==> src/rtl/envelope_csi_scheduler.sv <==
// envelope_csi_scheduler
// Shares one cubic-spline interpolation engine between the upper (maxima) and
// lower (minima) envelope paths. Each side buffers extrema in a knot FIFO.
// Whenever a side holds three knots, its three oldest knots are presented to the
// engine as a window. After the engine reports completion, that side's window
// slides forward by one knot. The two sides are served round-robin.
//
// Ports
//   CLK, RST_N                 clock, synchronous active-low reset
//   max_valid/val/pos/ready    maxima knot push interface (side 0, upper)
//   min_valid/val/pos/ready    minima knot push interface (side 1, lower)
//   csi_start                  one-cycle job launch pulse
//   csi_sel                    0 = upper job, 1 = lower job
//   M1..M3 / P1..P3            window values (sign-ext) / positions (zero-ext)
//   csi_done                   engine completion pulse
//   busy                       job in flight (ISSUE, BUSY, RETIRE)
//   order_err                  sticky: a non-increasing position was dropped
module envelope_csi_scheduler #(
  parameter int unsigned DEPTH = 4
) (
  input  logic        CLK,
  input  logic        RST_N,
  input  logic        max_valid,
  input  logic [15:0] max_val,
  input  logic [15:0] max_pos,
  output logic        max_ready,
  input  logic        min_valid,
  input  logic [15:0] min_val,
  input  logic [15:0] min_pos,
  output logic        min_ready,
  output logic        csi_start,
  output logic        csi_sel,
  output logic [19:0] M1,
  output logic [19:0] M2,
  output logic [19:0] M3,
  output logic [19:0] P1,
  output logic [19:0] P2,
  output logic [19:0] P3,
  input  logic        csi_done,
  output logic        busy,
  output logic        order_err
);

  localparam int unsigned DW = 16;
  localparam int unsigned OW = 20;
  localparam int unsigned AW = $clog2(DEPTH);
  localparam int unsigned CW = $clog2(DEPTH + 1);

  typedef enum logic [1:0] {S_IDLE, S_ISSUE, S_BUSY, S_RETIRE} state_t;

  state_t state, state_nxt;

  // Side 0 = upper (maxima), side 1 = lower (minima)
  logic [DW-1:0] fifo_val [2][DEPTH];
  logic [DW-1:0] fifo_pos [2][DEPTH];
  logic [AW-1:0] rptr     [2];
  logic [AW-1:0] wptr     [2];
  logic [CW-1:0] cnt      [2];
  logic [DW-1:0] last_pos [2];
  logic [DW-1:0] in_val   [2];
  logic [DW-1:0] in_pos   [2];
  logic [AW-1:0] rd_idx   [3];

  logic [1:0] in_valid;
  logic [1:0] ready;
  logic [1:0] push;
  logic [1:0] drop;
  logic [1:0] pop;
  logic [1:0] elig;
  logic       grant_pick;
  logic       last_served;

  function automatic logic [OW-1:0] sext(input logic [DW-1:0] x);
    return {{(OW-DW){x[DW-1]}}, x};
  endfunction

  function automatic logic [OW-1:0] zext(input logic [DW-1:0] x);
    return {{(OW-DW){1'b0}}, x};
  endfunction

  // Gather both push interfaces into side-indexed arrays
  always_comb begin
    in_valid  = {min_valid, max_valid};
    in_val[0] = max_val;
    in_val[1] = min_val;
    in_pos[0] = max_pos;
    in_pos[1] = min_pos;
  end

  // Per-side handshake, order check, pop and eligibility
  always_comb begin
    ready = '0;
    push  = '0;
    drop  = '0;
    pop   = '0;
    elig  = '0;
    for (int s = 0; s < 2; s++) begin
      ready[s] = RST_N && (cnt[s] < CW'(DEPTH));
      // Order check only applies when the FIFO holds a previous knot
      drop[s]  = in_valid[s] && ready[s] && (cnt[s] != '0) && (in_pos[s] <= last_pos[s]);
      push[s]  = in_valid[s] && ready[s] && !drop[s];
      pop[s]   = (state == S_RETIRE) && (csi_sel == 1'(s));
      elig[s]  = (cnt[s] >= CW'(3));
    end
  end

  assign max_ready = ready[0];
  assign min_ready = ready[1];

  // Round-robin: on a tie serve the side that was not served last
  always_comb begin
    grant_pick = (&elig) ? ~last_served : elig[1];
    for (int i = 0; i < 3; i++) begin
      rd_idx[i] = rptr[grant_pick] + AW'(i);
    end
  end

  // Knot storage; window slots stay occupied until RETIRE, so no overwrite hazard
  always_ff @(posedge CLK) begin
    for (int s = 0; s < 2; s++) begin
      if (push[s]) begin
        fifo_val[s][wptr[s]] <= in_val[s];
        fifo_pos[s][wptr[s]] <= in_pos[s];
      end
    end
  end

  // Pointers, occupancy and last accepted position
  always_ff @(posedge CLK) begin
    if (!RST_N) begin
      for (int s = 0; s < 2; s++) begin
        rptr[s]     <= '0;
        wptr[s]     <= '0;
        cnt[s]      <= '0;
        last_pos[s] <= '0;
      end
    end else begin
      for (int s = 0; s < 2; s++) begin
        if (push[s]) begin
          wptr[s]     <= wptr[s] + AW'(1);
          last_pos[s] <= in_pos[s];
        end
        if (pop[s]) begin
          rptr[s] <= rptr[s] + AW'(1);
        end
        cnt[s] <= cnt[s] + CW'(push[s]) - CW'(pop[s]);
      end
    end
  end

  // Sticky order error
  always_ff @(posedge CLK) begin
    if (!RST_N) begin
      order_err <= 1'b0;
    end else if (|drop) begin
      order_err <= 1'b1;
    end
  end

  // FSM state register
  always_ff @(posedge CLK) begin
    if (!RST_N) begin
      state <= S_IDLE;
    end else begin
      state <= state_nxt;
    end
  end

  // FSM next state; csi_done is only honoured in BUSY
  always_comb begin
    state_nxt = state;
    unique case (state)
      S_IDLE:   if (|elig) state_nxt = S_ISSUE;
      S_ISSUE:  state_nxt = S_BUSY;
      S_BUSY:   if (csi_done) state_nxt = S_RETIRE;
      S_RETIRE: state_nxt = S_IDLE;
      default:  state_nxt = S_IDLE;
    endcase
  end

  // FSM outputs decoded from the registered state
  always_comb begin
    csi_start = 1'b0;
    busy      = 1'b0;
    csi_start = (state == S_ISSUE);
    busy      = (state != S_IDLE);
  end

  // Grant and window are latched at launch and held until the next launch
  always_ff @(posedge CLK) begin
    if (!RST_N) begin
      csi_sel     <= 1'b0;
      last_served <= 1'b1;
      M1          <= '0;
      M2          <= '0;
      M3          <= '0;
      P1          <= '0;
      P2          <= '0;
      P3          <= '0;
    end else begin
      if ((state == S_IDLE) && (|elig)) begin
        csi_sel <= grant_pick;
        M1      <= sext(fifo_val[grant_pick][rd_idx[0]]);
        M2      <= sext(fifo_val[grant_pick][rd_idx[1]]);
        M3      <= sext(fifo_val[grant_pick][rd_idx[2]]);
        P1      <= zext(fifo_pos[grant_pick][rd_idx[0]]);
        P2      <= zext(fifo_pos[grant_pick][rd_idx[1]]);
        P3      <= zext(fifo_pos[grant_pick][rd_idx[2]]);
      end
      if (state == S_RETIRE) begin
        last_served <= csi_sel;
      end
    end
  end

endmodule

==> config.mk <==
export PLATFORM = asap7
export DESIGN_NAME = envelope_csi_scheduler
export DESIGN_NICKNAME = d
export VERILOG_FILES = /design/src/rtl/envelope_csi_scheduler.sv
export SDC_FILE = /design/constraint.sdc
export NUM_CORES = 1
export LEC_CHECK = 0
export ABC_CLOCK_PERIOD_IN_PS = 1010
export BUFFER_PORTS_ARGS = -buffer_cell BUFx2_ASAP7_75t_R
export CAP_MARGIN = 20
export CORE_ASPECT_RATIO = 0.7
export CORE_MARGIN = 1.5
export CORE_UTILIZATION = 35
export CORNER = BC
export CTS_CLUSTER_SIZE = 16
export DETAILED_ROUTE_END_ITERATION = 6
export HOLD_SLACK_MARGIN = 5.0
export PLACE_DENSITY = 0.52
export SLEW_MARGIN = 20
export SYNTH_ARGS = -nofsm -noshare
export SYNTH_HDL_FRONTEND = slang
export SYNTH_SLANG_ARGS = --single-unit
==> constraint.sdc <==
# times in ps, capacitances in fF
create_clock -name CLK -period 1010 [get_ports CLK]
set_input_delay 202 -clock CLK [delete_from_list [all_inputs] [get_ports CLK]]
set_output_delay 202 -clock CLK [all_outputs]
set_load 1 [all_outputs]
==> results of run 1 <==
==> area by class of cell <==
type | count | area (um^2) | share of cell area, %
inverters | 240 | 10.5 | 3.26
tie cells | 12 | 0.525 | 0.163
multi-input cells | 1554 | 159 | 49.4
clock buffers | 31 | 9.01 | 2.80
well taps | 228 | 6.65 | 2.07
flip-flops and latches | 403 | 118 | 36.5
repair buffers | 211 | 18.0 | 5.58
clock inverters | 2 | 0.496 | 0.154
==> synthesized netlist by cell type, types with 17 or more instances <==
cell type / count
AND2x2: 46
AND3x1: 36
AND5x1: 37
AO21x1: 173
AOI21x1: 40
BUFx2: 174
BUFx3: 48
BUFx4f: 17
DFFHQNx1: 403
INVx1: 240
NAND2x1: 219
OA211x2: 326
OA21x2: 259
OAI21x1: 57
OR2x2: 77
OR3x1: 178
XOR2x2: 24
==> power by group through the flow <==
stage | Combinational [mW] | Sequential (mW) | Clock, mW
6_report | 1.33 | 1.27 | 0.481
5_1_grt | 1.39 | 1.28 | 0.506
4_1_cts | 1.32 | 1.27 | 0.487
3_5_place_dp | 1.31 | 1.29 | 0
3_3_place_gp | 1.30 | 1.28 | 0
2_1_floorplan | 1.13 | 1.26 | 0
==> how the worst max path moves through the flow <==
| stage | startpoint | cells past startpoint | to | slack (ps) |
|---|---|---|---|---|
| floorplan | min_pos[6] | 11 | cnt[0][5]$_SDFF_PN0_ | 534 |
| global placement | min_pos[6] | 8 | fifo_pos[1][27]$_DFFE_PP_ | 445 |
| detailed placement | min_pos[6] | 8 | fifo_pos[1][29]$_DFFE_PP_ | 441 |
| CTS | RST_N | 4 | min_ready | 471 |
| global route | RST_N | 4 | min_ready | 464 |
| finish | RST_N | 4 | min_ready | 473 |
==> layout by cell type, fill, tap and decap left out, drive strengths merged, types with 3 or more instances in the layout <==
| cell type | Yosys | final |
|---|---|---|
| AND2 | 46 | 46 |
| OR3 | 178 | 178 |
| XOR2 | 26 | 26 |
| OA211 | 326 | 326 |
| AOI21 | 40 | 40 |
| BUF | 248 | 242 |
| AND3 | 36 | 36 |
| OAI21 | 57 | 57 |
| OR4 | 8 | 8 |
| OA21 | 259 | 259 |
| NAND3 | 3 | 3 |
| AO22 | 12 | 12 |
| MAJ | 6 | 6 |
| AND4 | 9 | 9 |
| XNOR2 | 9 | 9 |
| NAND2 | 219 | 219 |
| OR2 | 78 | 78 |
| AO21 | 184 | 184 |
| INV | 240 | 241 |
| DFFHQN | 403 | 403 |
| TIELO | 1 | 12 |
| NOR2 | 7 | 7 |
| AND5 | 40 | 40 |
==> routing by layer <==
metal	vias to the layer above	global-route usage (%)	wire length (um)
M1	8452	-	-
M2	12634	26.6	4290
M3	1344	12.7	2960
M4	152	3.88	948
M5	0	1.49	232
M6	0	0	0
M7	-	0	0
==> kinds of logic after synthesis <==
group | share of synthesized area [%]
AO/OA/AOI/OAI | 30.8
buffers and inverters | 9.99
XOR/XNOR | 1.84
flip-flops | 38.3
AND/OR/NAND/NOR | 18.7
adder cells (fa/ha/maj) | 0.389
other | 0.0142
==> through the flow <==
step | instance area [um^2] | util (%) | setup slack, ps | power, mW
after global placement | 310 | 35.6 | 445 | 2.59
after global routing | 322 | 37.0 | 464 | 3.17
after CTS | 319 | 36.7 | 471 | 3.07
after detailed placement | 310 | 35.6 | 441 | 2.60
final | 322 | 37.0 | 473 | 3.07
after floorplan | 308 | - | 534 | 2.39
==> critical path, stage by stage <==
cell,delay [ps]
BUFx2,29
BUFx3,44
AND2x2,27
BUFx2,14
==> results_dict.tcl, run 1 <==
set metrics [dict create \
    avgSynthCellArea_um2 0.126 \
    finalNonFillerCells 2681 \
    finalCritPeriodShare_pct 53.2 \
    hold_ws_ps 36.0 \
    vdd.ir_drop.worst_uv 2190 \
    area_delta_synth_final_pct 4.73 \
    cts_buffers 29 \
    arrival_ps 335 \
    critPathCaptureType "output port" \
    synth_area_leaders "DFFHQNx1, OA211x2, OA21x2" \
    hold-path-endpoint "fifo_pos[0][63]$_DFFE_PP_" \
    wl_per_cell_um 3.15 \
    num_rows 91 \
    vias 22582 \
    critPathLaunchType "input pin" \
    relSlewSlack_pct 18.2 \
    rrSetupSlack_ps 505 \
    p_int_mw 2.06 \
    finalSetupViolations 0 \
    syn-cell-area_um2 307 \
    postCtsSetupBuffers 0 \
    seq_area_frac_synth_pct 38.3 \
    hpwl_mm 5.80 \
    drt_iter0_drc 541 \
    via_per_inst 8.42 \
    worst_pin_slew_ps 262 \
    cp.required_ps 808 \
    clock_power_share_pct 15.6 \
    synth_top_area_share_pct 38.3 \
    ant_nets 0 \
    grt_first_pass_wirelength_mm 11.9 \
    grt_start_max_net_pins 141 \
    cap_violations 0 \
    drt_pass1_iterations 5 \
    die_w_um 38.4 \
    async_flop_share_pct 0 \
    rr_endpoint "M1[14]$_SDFFE_PN0P_" \
    layout-drive-gt1-share_pct 41.6 \
    diodes 0 \
    seqPwrFrac_pct 41.2 \
    synthCells 2446 \
    holdBufCountCts 0 \
    final-hold-violation-count 0 \
    pwr-share-comb_pct 43.2 \
    synthDistinctLibCells 38 \
    placed_cells 2640 \
    synthFlopType "DFFHQNx1" \
    core-area_um2 869 \
    start_util_pct 35.3 \
    swShare_pct 33.0 \
    cts_tree "done" \
    cts_root_buf "BUFx8" \
    crit_type "in2out" \
    finClkSkew_ps 8.68 \
    worstHoldPathCells 1 \
    overflow 0 \
    fmax_mhz 1860 \
    p_sw_mw 1.01 \
    port_buffers 182 \
    worstReg2RegStart "cnt[0][4]$_SDFF_PN0_" \
    status "finished, final reports clean" \
    cts_sinks 403 \
    synth_top_cell_by_area "DFFHQNx1" \
    p_per_area_mw_per_mm2 9560 \
    die_y_um 27.8 \
    rsz0062_at_grt "no" \
    place_congestion 0.570 \
    nets 2522 \
    htreeDepth 1 \
    hold_path_class "reg2reg" \
    io-pin-count 195 \
    p_leak_nw 220 \
    wl_mm 8.43 \
    grt_pass1_vias 18280 \
    slew_violations 0 \
    track_usage_pct 8.98 \
    drc_errors 0 \
    path_max_fanout 35 \
    clock_latency_ps 78 \
    hold_start "fifo_pos[0][63]$_DFFE_PP_" \
    cts_resized 0 \
    n_fill_cell 4162 \
    ys_ff_latch 403 \
    cts_max_path_buffers 3 \
    clk_pin_slew_ps 11 \
    synth-warning-count 1 \
    layout_min_cycle_time_ps 537 \
    reg2reg_depth 8 \
    fin_tns_setup_ps 0 \
    die_area_mm2 0.00107 \
]
Note: power is estimated with default switching activity, not from simulation.
==> run 2, diff against run 1 <==
- ABC_CLOCK_PERIOD_IN_PS: 1010 -> 510
- clock period: 1010 -> 510 ps (I/O delays scaled with it)
==> results_dict.tcl, run 2 (synthesis results as in run 1) <==
set metrics [dict create \
    layout-drive-gt1-share_pct 42.0 \
    dpl_cell_area_um2 313 \
    finalWorstSetupSlack_ps 85.8 \
    m4WireLength_um 856 \
    clock_latency_ps 80 \
    crit_type "reg2reg" \
    fmax_mhz 2360 \
    layout_common_cells "DFFHQNx1, OA211x2, OA21x2, INVx1, NAND2x1" \
    arrival_ps 488 \
    cts_sinks 403 \
    num_rows 91 \
    drt_iter0_drc 616 \
    finalCritPeriodShare_pct 83.2 \
    nets 2538 \
    power.total_mw 6.07 \
    clock_power_share_pct 15.7 \
    grt_start_max_net_pins 129 \
    holdBufCountCts 0 \
    drt_pass1_iterations 6 \
    die_area_mm2 0.00107 \
    vdd.ir_drop.worst_uv 4130 \
    hold_path_class "reg2reg" \
    placed_cells 2663 \
    wl_per_cell_um 3.10 \
    rrSetupSlack_ps 86 \
    track_usage_pct 8.91 \
    utilization_pct 37.1 \
    cts_root_buf "BUFx8" \
    slew_violations 0 \
    drc_errors 0 \
    vias 22771 \
    wl_mm 8.36 \
    relSlewSlack_pct 4.47 \
    rsz0062_at_grt "no" \
    pwr-share-comb_pct 43.2 \
    finClkSkew_ps 9.95 \
    final_common_cell "DFFHQNx1" \
    path_max_fanout 128 \
    ant_nets 0 \
    design_area_um2 322 \
    final-hold-violation-count 0 \
    postCtsSetupBuffers 0 \
    diodes 0 \
    critPathLaunchType "flip-flop" \
    p_int_mw 4.07 \
    port_buffers 182 \
    io-pin-count 195 \
    cts_max_path_buffers 3 \
    finalSetupViolations 0 \
    seqPwrFrac_pct 41.2 \
    p_per_area_mw_per_mm2 18800 \
    grt_pass1_vias 18273 \
    hold_ws_ps 34.9 \
    hpwl_mm 6.04 \
    cts_buffers 29 \
    htreeDepth 1 \
    core-area_um2 869 \
    clk_pin_slew_ps 12 \
    p_sw_mw 2.01 \
    cap_violations 0 \
    p_leak_nw 219 \
    die_w_um 38.4 \
    pre_cts_slack_ps 94.0 \
    critPathCaptureType "flip-flop" \
    place_congestion 0.588 \
    cts_tree "done" \
    status "finished, final reports clean" \
    fin_tns_setup_ps 0 \
    die_y_um 27.8 \
    cp.required_ps 574 \
    finalNonFillerCells 2696 \
    m3_length_mm 2.79 \
    start_util_pct 35.3 \
    grt_first_pass_wirelength_mm 11.8 \
    area_delta_synth_final_pct 4.95 \
    overflow 0 \
    cts_resized 0 \
    m2Wirelength_mm 4.45 \
    layout_min_cycle_time_ps 424 \
    swShare_pct 33.1 \
    worst_pin_slew_ps 306 \
    via_per_inst 8.45 \
]
[run 2: changes by cell type in the layout (fill, tap and decap cells not counted), sizes merged]
cell / previous run / this run
BUF: 242 / 257
[run 2: path summary, 6_finish.rpt]
kind,from,end,cells after the start
max,cnt[0][4]$_SDFF_PN0_,M3[8]$_SDFFE_PN0P_,8
min,fifo_pos[0][63]$_DFFE_PP_,fifo_pos[0][63]$_DFFE_PP_,1
min reg2reg,fifo_pos[0][63]$_DFFE_PP_,fifo_pos[0][63]$_DFFE_PP_,1
max reg2reg,cnt[0][4]$_SDFF_PN0_,M3[8]$_SDFFE_PN0P_,8
[run 2: area by class of cell]
cell class / count / area [um^2]
Clock buffer: 30 / 8.94
Sequential cell: 403 / 118
Multi-Input combinational cell: 1554 / 159
Inverter: 240 / 10.5
Fill cell: 4182 / 547
Tie cell: 12 / 0.525
Clock inverter: 2 / 0.554
Tap cell: 228 / 6.65
Timing Repair Buffer: 227 / 18.6
[run 2: power by group through the flow]
stage	clock network (mW)	registers, mW	logic [mW]
final	0.952	2.50	2.62
after CTS	0.962	2.50	2.62
after global placement	0	2.53	2.58
after floorplan	0	2.49	2.24
after detailed placement	0	2.54	2.61
after global routing	0.999	2.53	2.74
[run 2: critical path: stages, from the launching register on]
cell and delay, ps:
DFFHQNx1 54, OAI21x1 51, OAI21x1 40, BUFx6f 32, AO21x1 53, OR2x2 21, OA211x2 26, OAI21x1 12
OA211x2 21
[run 2: metal layers]
layer  vias up  part of all wire [%]  GRT usage [%]
M1        8482                     -              -
M2       12760                    53           28.2
M3        1374                    33           11.8
M4         155                    10           2.68
M5           0                   3.1           1.70
M6           0                     0              0
M7           -                     0              0
==> run 3, diff against run 2 <==
- ABC_AREA: default -> 1
- ABC_CLOCK_PERIOD_IN_PS: 510 -> 420
- clock period: 510 -> 420 ps (I/O delays scaled with it)
==> results_dict.tcl, run 3 <==
set metrics [dict create \
    relSlewSlack_pct 37.4 \
    area_delta_synth_final_pct 4.14 \
    finalCritPeriodShare_pct 82.9 \
    multi_input_area_um2 210 \
    wl_mm 9.20 \
    power.total_mw 8.01 \
    p_sw_mw 3.40 \
    wl_per_cell_um 2.77 \
    fmax_mhz 2870 \
    clk_pin_slew_ps 14 \
    hold_ws_ps 27.5 \
    nets 3137 \
    htreeDepth 1 \
    grt_first_pass_wirelength_mm 13.4 \
    port_buffers 182 \
    diodes 0 \
    io-pin-count 195 \
    crit_slowest_cell "DFFHQNx1" \
    arrival_ps 415 \
    die_w_um 41.8 \
    grt_start_max_net_pins 94 \
    p_int_mw 4.61 \
    synthDistinctLibCells 29 \
    cts_buffers 29 \
    drt_pass1_iterations 4 \
    cts_sinks 403 \
    clock_power_share_pct 14.4 \
    ys_top_cells_by_count "DFFHQNx1, INVx1, NAND2x1" \
    final-hold-violation-count 0 \
    pwr-share-comb_pct 50.5 \
    cpMostUsedCell "AOI21x1" \
    seqPwrFrac_pct 35.1 \
    avgSynthCellArea_um2 0.122 \
    worst_pin_slew_ps 200 \
    layout_min_cycle_time_ps 348 \
    crit_type "reg2reg" \
    slew_violations 0 \
    critPathLaunchType "flip-flop" \
    cts_root_buf "BUFx8" \
    cp_top_family "compound AO/OA/AOI/OAI gates" \
    synth_most_common_cell "DFFHQNx1" \
    hold_path_class "in2reg" \
    drt_iter0_drc 352 \
    cts_resized 0 \
    start_util_pct 35.3 \
    vdd.ir_drop.worst_uv 6400 \
    die_y_um 30.2 \
    via_per_inst 7.37 \
    track_usage_pct 8.58 \
    place_congestion 0.565 \
    grt_pass1_vias 21186 \
    synth_top_cell_by_area "DFFHQNx1" \
    fin_tns_setup_ps 0 \
    postCtsSetupBuffers 0 \
    ant_nets 0 \
    status "finished, final reports clean" \
    async_flop_share_pct 0 \
    vias 24438 \
    clock_latency_ps 78 \
    p_leak_nw 238 \
    num_rows 100 \
    synthCells 3014 \
    synthFlopType "DFFHQNx1" \
    swShare_pct 42.4 \
    cp_cell_sequence "OAI21x1 -> NAND2x1 -> NAND2x2 -> NOR2x1 -> AOI21x1 -> AND2x2 -> INVx1 -> BUFx3 -> OAI21x1 -> AOI21x1 -> AOI21x1" \
    critPathCaptureType "flip-flop" \
    hpwl_mm 7.16 \
    p_per_area_mw_per_mm2 20800 \
    layout-drive-gt1-share_pct 22.8 \
    final_common_cell "DFFHQNx1" \
    cts_max_path_buffers 3 \
    ys_ff_latch 403 \
    cp.required_ps 487 \
    overflow 0 \
    rsz0062_at_grt "no" \
    design_area_um2 384 \
    synth_area_leaders "DFFHQNx1, NAND2x2, OAI21x1" \
    slowest_delay_ps 49 \
    synth_top_area_share_pct 31.8 \
    drc_errors 0 \
    finClkSkew_ps 10.6 \
    layout_common_cells "DFFHQNx1, INVx1, NAND2x1, AO21x1, OAI21x1" \
    cts_tree "done" \
    cap_violations 0 \
    dpl_cell_area_um2 375 \
    die_area_mm2 0.00126 \
    finalSetupViolations 0 \
    seq_area_um2 118 \
    syn-cell-area_um2 369 \
    n_fill_cell 4984 \
    synth-warning-count 1 \
    path_max_fanout 53 \
    seq_area_frac_synth_pct 31.8 \
    core-area_mm2 0.00105 \
    crit_buf_inv 2 \
    holdBufCountCts 0 \
]
==> run 3: metal layers <==
layer	routed length, um	part of all wire, %	vias to the layer above	track usage [%]
M3	3360	36	1181	12.9
M6	0	0	0	0
M5	240	2.6	0	1.31
M7	0	0	-	0
M1	-	-	9393	-
M2	4810	52	13707	25.8
M4	793	8.6	157	2.42
==> run 3: power groups by stage <==
stage	sequential, mW	combinational, mW	clock [mW]
final	2.81	4.04	1.16
after global routing	2.84	4.24	1.21
after CTS	2.81	4.04	1.17
after detailed placement	2.86	4.04	0
after global placement	2.86	3.99	0
after floorplan	2.81	3.48	0
==> run 3: cell families after synthesis <==
kind of cell    Yosys count  share of synthesized area (%)
buf+inv                 656                           11.2
fa+ha+maj                 2                          0.111
flops                   403                           31.8
xor+xnor                 42                           1.84
other cells               1                         0.0118
compound gates          895                           25.9
simple gates           1015                           29.1
==> run 3: area by class of cell <==
type / instances / share of cell area (%)
clock buffers: 30 / 2.32
tie cells: 12 / 0.137
inverters: 410 / 4.71
multi-input cells: 1954 / 54.7
repair buffers: 256 / 5.59
clock inverters: 1 / 0.0910
flip-flops and latches: 403 / 30.6
well taps: 251 / 1.90
==> run 3: worst register-to-register path, stage delays in order, from the launching register on <==
cell	delay (ps)
DFFHQNx1	49
OAI21x1	19
NAND2x1	13
NAND2x2	18
NOR2x1	14
AOI21x1	47
AND2x2	48
INVx1	14
BUFx3	47
OAI21x1	49
AOI21x1	11
AOI21x1	10
==> run 3: worst paths after layout <==
path                       startpoint                   endpoint  slack, ps  cells past startpoint
min                       max_val[15]  fifo_val[0][63]$_DFFE_PP_         28                      3
max reg2reg      cnt[0][0]$_SDFF_PN0_         M2[2]$_SDFFE_PN0P_         72                     11
min reg2reg  rptr[1][1]$_SDFFCE_PN0P_   rptr[1][1]$_SDFFCE_PN0P_         36                      1
max              cnt[0][0]$_SDFF_PN0_         M2[2]$_SDFFE_PN0P_         72                     11
==> run 3: through the flow <==
stage | utilization (%) | instances | setup slack, ps
final | 36.7 | 3317 | 71.9
after global routing | 36.7 | 3317 | 59.7
after CTS | 36.7 | 3317 | 77.4
after detailed placement | 35.8 | 3286 | 33.7
after global placement | 35.8 | 3286 | 39.8
after floorplan | - | 3025 | 65.9
